[src/rtl/icache_responder.sv]
// icache_responder: direct-mapped one-word-per-frame instruction cache with single-word miss fills.
module icache_responder #(
  parameter int SETS  = 16,
  parameter int IDX_W = 4,
  parameter int CNT_W = 32
) (
  input  logic             CLK,
  input  logic             nRST,
  input  logic             imemREN,
  input  logic [31:0]      imemaddr,
  output logic             ihit,
  output logic [31:0]      imemload,
  output logic             iREN,
  output logic [31:0]      iaddr,
  input  logic             iwait,
  input  logic [31:0]      iload,
  output logic [CNT_W-1:0] hit_count,
  output logic [CNT_W-1:0] miss_count
);
  localparam int TAG_W = 30 - IDX_W;
  localparam logic [0:0] IDLE  = 1'b0;
  localparam logic [0:0] FETCH = 1'b1;
  logic [0:0]       state_q, state_d;
  logic [31:0]      miss_addr_q, miss_addr_d;
  logic [SETS-1:0]  valid_q;
  logic [TAG_W-1:0] tag_q [SETS];
  logic [31:0]      data_q [SETS];
  logic [CNT_W-1:0] hit_count_q, miss_count_q;
  logic [IDX_W-1:0] idx, fill_idx;
  logic [TAG_W-1:0] tag;
  logic             lookup_hit, miss_start, fill, addr_lo_unused;
  assign addr_lo_unused = ^imemaddr[1:0];
  assign idx        = imemaddr[IDX_W+1:2];
  assign tag        = imemaddr[31:IDX_W+2];
  assign fill_idx   = miss_addr_q[IDX_W+1:2];
  assign lookup_hit = (state_q == IDLE) && imemREN && valid_q[idx] && (tag_q[idx] == tag);
  assign miss_start = (state_q == IDLE) && imemREN && !lookup_hit;
  assign fill       = (state_q == FETCH) && !iwait;
  assign ihit       = lookup_hit;
  assign imemload   = lookup_hit ? data_q[idx] : 32'h0;
  assign iREN       = (state_q == FETCH);
  assign iaddr      = iREN ? miss_addr_q : 32'h0;
  assign hit_count  = hit_count_q;
  assign miss_count = miss_count_q;
  always_comb begin
    state_d     = miss_start ? FETCH : (fill ? IDLE : state_q);
    miss_addr_d = miss_start ? {imemaddr[31:2], 2'b00} : miss_addr_q;
  end
  always_ff @(posedge CLK or negedge nRST) begin
    if (!nRST) begin
      state_q      <= IDLE;
      miss_addr_q  <= '0;
      valid_q      <= '0;
      hit_count_q  <= '0;
      miss_count_q <= '0;
    end else begin
      state_q     <= state_d;
      miss_addr_q <= miss_addr_d;
      if (fill) valid_q[fill_idx] <= 1'b1;
      if (lookup_hit) hit_count_q <= hit_count_q + CNT_W'(1);
      if (miss_start) miss_count_q <= miss_count_q + CNT_W'(1);
    end
  end
  // Frame payload needs no reset; validity alone gates its use.
  always_ff @(posedge CLK) begin
    if (fill) begin
      tag_q[fill_idx]  <= miss_addr_q[31:IDX_W+2];
      data_q[fill_idx] <= iload;
    end
  end
endmodule
[config.mk]
export PLATFORM = ihp-sg13g2
export DESIGN_NAME = icache_responder
export DESIGN_NICKNAME = d
export VERILOG_FILES = /design/src/rtl/icache_responder.sv
export SDC_FILE = /design/constraint.sdc
export NUM_CORES = 1
export LEC_CHECK = 0
export BUFFER_PORTS_ARGS = -buffer_cell sg13g2_buf_2
export CELL_PAD_IN_SITES_DETAIL_PLACEMENT = 1
export CELL_PAD_IN_SITES_GLOBAL_PLACEMENT = 1
export CORE_MARGIN = 22
export CORE_UTILIZATION = 57
export CTS_CLUSTER_SIZE = 5
export DETAILED_ROUTE_END_ITERATION = 10
export GPL_TIMING_DRIVEN = 0
export PLACE_DENSITY = 0.84
export SETUP_SLACK_MARGIN = 0.5
export SLEW_MARGIN = 20
export SYNTH_ARGS = -nofsm -noshare
export SYNTH_HDL_FRONTEND = slang
export SYNTH_SLANG_ARGS = --single-unit
export TNS_END_PERCENT = 50
[constraint.sdc]
create_clock -name CLK -period 5.65 [get_ports CLK]
set_input_delay 1.13 -clock CLK [delete_from_list [all_inputs] [get_ports CLK]]
set_output_delay 1.13 -clock CLK [all_outputs]
set_load 0.05 [all_outputs]
* Yosys cells after proc, flatten, opt, wreduce, memory -nomap -nowiden *
Memories as Yosys holds them, arrays and structs flattened.
Index checks and enable logic that the tools add are counted.

cells by class
  bitwise gates (word level) = 2
  reduce and logical (&&, ||, !) cells = 9
  $add $sub $neg = 2
  eq/ne operators = 1
  magnitude comparators = 3
  multiplexer cells = 10
  divide/modulo/power cells = 0
  shifts and indexed selects = 0
  multiply operators = 0

operators by type and width
  kind                     count
  $add A32 B1 Y32 const B  2
  $mux W32                 2
  $eq A26 B26 Y1           1
  $or A16 B16 Y16          1
  $lt A4 B5 Y1 const B     2
  $logic_and A1 B1 Y1      6
  $mux W1                  6
  $bmux W1 S4              1
  $demux W1 S4             1
  $ge A4 B1 Y1 const B     1
  $logic_not A1 Y1         2
  $reduce_bool A2 Y1       1
  $not A1 Y1               1

storage, ports and cells
  latch bits = 0
  memories = 2
  bits in registers = 111
  logic and storage cells = 34
  memory bits (read-only) = 0
  output and inout bits = 130
  bits in writable memories = 928

memory list
  memory  depth  width  rd ports  clocked after memory_dff  wr ports  RTL line  RTL
  data_q  16     32     1         0                         1         27        logic [31:0] data_q [SETS];
  tag_q   16     26     1         0                         1         26        logic [TAG_W-1:0] tag_q [SETS];

* Logic depth before layout (Yosys ltp) *
  depth in word-level cells = 7
  gate-level depth with buffers = 17

* Worst setup path before layout *
OpenSTA, ideal clock, no wires.

  path type = input-to-output
  start = in imemaddr[4]
  end = out imemload[10]
  data arrival time = 2.944 ns
  buffers on the path = 8
  stages = 16
  path slack = 1.576 ns
  data required time = 4.520 ns
  cell sequence = buf_8 > buf_8 > buf_16 > buf_16 > mux4_1 > mux4_1 > xnor2_1 > nand4_1 > or3_1 > buf_4 > or2_1 > buf_4 > inv_1 > buf_4 > buf_4 > and2_1

between the ends
  word-level cells in the longest chain between the ends = 5

ends and longest elaborated chain
  element                                                                  RTL line  RTL
  start, declared                                                          10        input logic [31:0] imemaddr,
  parallel branches: the longest is 4 deep, another holds $mem_v2 Z16 W26  --
  $mux W32 (*)                                                             40        assign imemload = lookup_hit ? data_q[idx] : 32'h0;
  end, declared                                                            12        output logic [31:0] imemload,

Every way passes the cells marked *. The select of a mux whose other input is x is not followed.

* Worst setup path after layout *
  start = in imemaddr[4]
  end = reg miss_count_q[27] (netlist: miss_count[27])

between the ends
  word-level cells in the longest chain between the ends = 6

ends and longest elaborated chain
  element                                                                  RTL line  RTL
  parallel branches: the longest is 3 deep, another holds $mem_v2 Z16 W26  --
  $logic_and A1 B1 Y1 (*)                                                  36        assign lookup_hit = (state_q == IDLE) && imemREN && valid_q[idx] && (tag_q[idx] == tag);
  $logic_not A1 Y1 (*)                                                     37        assign miss_start = (state_q == IDLE) && imemREN && !lookup_hit;
  $logic_and A1 B1 Y1 (*)                                                  37
  end signal, assigned                                                     61        if (miss_start) miss_count_q <= miss_count_q + CNT_W'(1);
  end, declared                                                            28        logic [CNT_W-1:0] hit_count_q, miss_count_q;

Marked as above.
A chain may end at the register's enable or synchronous reset.

==> impl_metrics.env <==
export IMPL_swShare=0.208
export IMPL_period_share=0.972
export IMPL_final_nets=4806
export IMPL_fin_setup_tns_ns=0
export IMPL_mappedNetlistArea_um2=87000
export IMPL_timing_reg2reg_worst_path_depth=47
export IMPL_crit_required_ns=5.94
export IMPL_worstPathMaxFanout=8
export IMPL_vdd_ir_drop_max_uv=6550
export IMPL_grt_ovfl_total=0
export IMPL_placeable_core_region_um2=152000
export IMPL_num_io_pins=198
export IMPL_finalHoldViolations=0
export IMPL_timing_hold_worst_path_depth=1
export IMPL_hpwl_um=154000
export IMPL_worst_hold_path_endpoint="miss_count[31]$_DFFE_PN0P_"
export IMPL_synth_warnings=1
export IMPL_worst_hold_startpoint="miss_count[31]$_DFFE_PN0P_"
export IMPL_grt_usage=0.161
export IMPL_final_area_um2=111000
export IMPL_reg2reg_from="tag_q[11][13]$_DFFE_PP_"
export IMPL_initial_antenna_violation_count=1
export IMPL_comb_power_share=0.152
export IMPL_dpl_instance_area_um2=97200
export IMPL_critical_path_reg2reg_endpoint="miss_count[27]$_DFFE_PN0P_"
export IMPL_fin_total_pwr_mw=30.2
export IMPL_preCtsSetupSlack_ns=-1.26
export IMPL_highest_clock_rate_ghz=0.182
export IMPL_finalWeightedCongestion=0.521
export IMPL_rsz_0062_raised_after_global_routing="yes"
export IMPL_number_of_buffer_and_inverter_instances_along_the_worst_setup_path=43
export IMPL_critical_path_startpoint_type="input port"
export IMPL_ant_nets=0
export IMPL_tightestPinTransition_ns=0.683
export IMPL_initialDrtViolationCount=2497
export IMPL_timing_setup_critical_path_class="in2reg"
export IMPL_maxCapViolations=0
export IMPL_cts_reportedPaths_clkPinSlew_ns=0.02
export IMPL_grt_pass1_vias=34100
export IMPL_drc_errors=0
export IMPL_num_rows=103
export IMPL_drt_first_pass_iters=5
export IMPL_power_density_nw_per_um2=272
export IMPL_worst_r2r_setup_slack_ns=1.04
export IMPL_internal_power_mw=23.9
export IMPL_wire_length_of_the_first_global_routing_pass_um=333000
export IMPL_maxSlewViolCount=0
export IMPL_route_vias_total=33100
export IMPL_seq_power_share=0.516
export IMPL_fp_dieW_um=435
export IMPL_post_synth_num_cell_types=38
export IMPL_post_route_cells_drive_above_1_share=0.120
export IMPL_worstPathArrival_ns=5.79
export IMPL_final_setup_violation_count=0
export IMPL_area_growth_synth_to_final_pct=27.5
export IMPL_synth_avg_cell_area_um2=28.5
export IMPL_cts_sinks=1039
export IMPL_synth_seq_area_share=0.585
export IMPL_final_min_clock_period_ns=5.49
export IMPL_postSynthRegisterBits=1039
export IMPL_critical_path_max_stage_delay_ns=0.23
export IMPL_routed_wirelength_um=248000
export IMPL_numCtsBuffers=257
export IMPL_timing_critical_path_depth=52
export IMPL_vias_per_cell=6.95
export IMPL_clkPwrFrac=0.333
export IMPL_die_height_um=435
export IMPL_status="complete, but fails checks"
export IMPL_floorplan_tapcells=0
export IMPL_critical_path_most_common_cell="buf_1"
export IMPL_slew_headroom=0.728
export IMPL_initial_utilization=0.573
export IMPL_clockRootBuffer="buf_16"
export IMPL_worst_path_dominant_cell_family="buffers and inverters"
export IMPL_postLayoutSetupSlackWorst_ns=0.157
export IMPL_tritoncts="built"
export IMPL_power_leakage_nw=3080
export IMPL_worst_setup_path_end_kind="register"
export IMPL_cts_hold_buf=0
export IMPL_synthCells=3052
export IMPL_worst_skew_pair_late_latency_ns=0.44
export IMPL_placement_io_buffers=152
export IMPL_fanout_violations=1
export IMPL_post_drt_wl_per_cell_um=52.3
export IMPL_cp_slowest_cell="mux4_1"
export IMPL_final_setup_skew_ns=0.0194
export IMPL_max_clock_path_buffers=4
export IMPL_grt_max_degree=17
export IMPL_violations="fanout limit"
export IMPL_ctsHtreeMaxLevel=5
export IMPL_floorplan_die_area_um2=189000
export IMPL_hp_class="reg2reg"
export IMPL_net_switching_power_mw=6.27
-- synthesized netlist by cell type, drive strengths merged --
| cell type | instances | area (µm²) |
|---|---|---|
| nor3 | 18 | 192 |
| nand3b | 3 | 38.1 |
| nor4 | 9 | 142 |
| a21oi | 2 | 18.1 |
| mux4 | 277 | 10600 |
| nor2b | 7 | 63.5 |
| nand4 | 15 | 163 |
| a21o | 1 | 12.7 |
| nor2 | 21 | 160 |
| and2 | 74 | 673 |
| and3 | 9 | 114 |
| tielo | 1 | 7.26 |
| nand2 | 27 | 196 |
| or4 | 1 | 14.5 |
| dfrbpq | 1039 | 50900 |
| xor2 | 25 | 363 |
| o21ai | 5 | 45.4 |
| tiehi | 1 | 7.26 |
| mux2 | 992 | 18000 |
| buf | 357 | 3400 |
| a22oi | 5 | 54.2 |
| or3 | 3 | 38.1 |
| or2 | 14 | 127 |
| nand2b | 13 | 118 |
| nand3 | 23 | 209 |
| a221oi | 2 | 29.0 |
| and4 | 12 | 174 |
| xnor2 | 75 | 1090 |
| inv | 21 | 120 |
-- registers in the layout (all words and copies together) (netlist names) --
name and cells:
data_q 512, tag_q 416, hit_count 32, miss_count 32
miss_addr_q 30, valid_q 16, iREN 1
-- power by group through the flow --
stage,combinational (mW),clock [mW],sequential (mW)
final,4.58,10.0,15.6
after global routing,4.81,10.3,15.7
after CTS,4.22,9.84,15.4
after detailed placement,3.98,0,15.4
after global placement,3.76,0,15.2
after floorplan,3.09,0,15.0
-- worst reg2reg max path: cells and delay by family (launching register included) --
kind	cells	stage delay (ns)
XOR/XNOR	2	0.21
flip-flops	1	0.18
AO/OA/AOI/OAI	1	0.22
buffers and inverters	38	3.08
AND/OR/NAND/NOR	3	0.31
multiplexers	3	0.53
-- cells in the final DEF, fill, tap and decap left out, types with 2 or more instances in the layout --
| cell | instances |
|---|---|
| and2_1 | 69 |
| buf_1 | 575 |
| or3_1 | 3 |
| nor2_2 | 2 |
| mux4_1 | 277 |
| buf_4 | 30 |
| and3_1 | 9 |
| nand3b_1 | 3 |
| nand3_1 | 23 |
| nor2_1 | 19 |
| mux2_1 | 991 |
| o21ai_1 | 5 |
| buf_16 | 286 |
| nand4_1 | 15 |
| nor3_2 | 4 |
| nor2b_1 | 7 |
| dfrbpq_1 | 1039 |
| inv_1 | 21 |
| buf_8 | 58 |
| and4_1 | 12 |
| a22oi_1 | 5 |
| or2_1 | 14 |
| xor2_1 | 25 |
| tielo | 2 |
| nor3_1 | 14 |
| buf_2 | 180 |
| and2_2 | 5 |
| nand2b_1 | 13 |
| xnor2_1 | 75 |
| nor4_2 | 4 |
| a221oi_1 | 2 |
| nor4_1 | 5 |
| tiehi | 928 |
| a21oi_1 | 2 |
| nand2_1 | 27 |
-- per-layer routing --
metal	up-vias	routed length, µm	GRT usage
Metal5	-	305	0.00113
Metal4	29	17400	0.0150
Metal3	1524	104000	0.246
Metal2	16800	127000	0.398
Metal1	14700	-	-
-- cell families after synthesis --
family / count (synthesis) / share of synthesized area
buf+inv: 378 / 0.0404
flops: 1039 / 0.585
other cells: 2 / 0.000167
compound gates: 15 / 0.00183
mux: 1269 / 0.328
simple gates: 249 / 0.0278
xor+xnor: 100 / 0.0167
-- timing repair --
action | in CTS | in global routing
setup endpoints to repair | 65 | 42
resized for setup | 95 | 47
pin swaps | 12 | 12
setup buffers | 49 | 19
-- worst max path at each step --
stage	startpoint	endpoint	slack, ns
after floorplan	imemaddr[4]	imemload[10]	1.58
after global placement	imemaddr[2]	imemload[2]	0.46
after detailed placement	imemaddr[5]	imemload[2]	-1.26
after CTS	imemaddr[4]	imemload[6]	0.51
after global routing	imemaddr[4]	miss_count[27]$_DFFE_PN0P_	0.03
final	imemaddr[4]	miss_count[27]$_DFFE_PN0P_	0.16
-- layout make-up --
type	count	area (µm²)
tie	930	6750
clock buffer	273	12400
multi-input combinational	1633	32600
clock inverter	1	5.44
sequential	1039	50900
timing repair buffer	499	4680
inverter	21	120
antenna	1	5.44
buffer	357	3520
fill	7310	41000
-- through the flow --
stage               std cells  hold slack [ns]   util
detailed placement       4411            0.269  0.639
finish                   4754            0.270  0.730
floorplan                3980            0.263      -
CTS                      4734            0.275  0.726
global route             4754            0.281  0.730
global placement         4132            0.266  0.626
No activity file was read; power rests on OpenSTA's default activity.
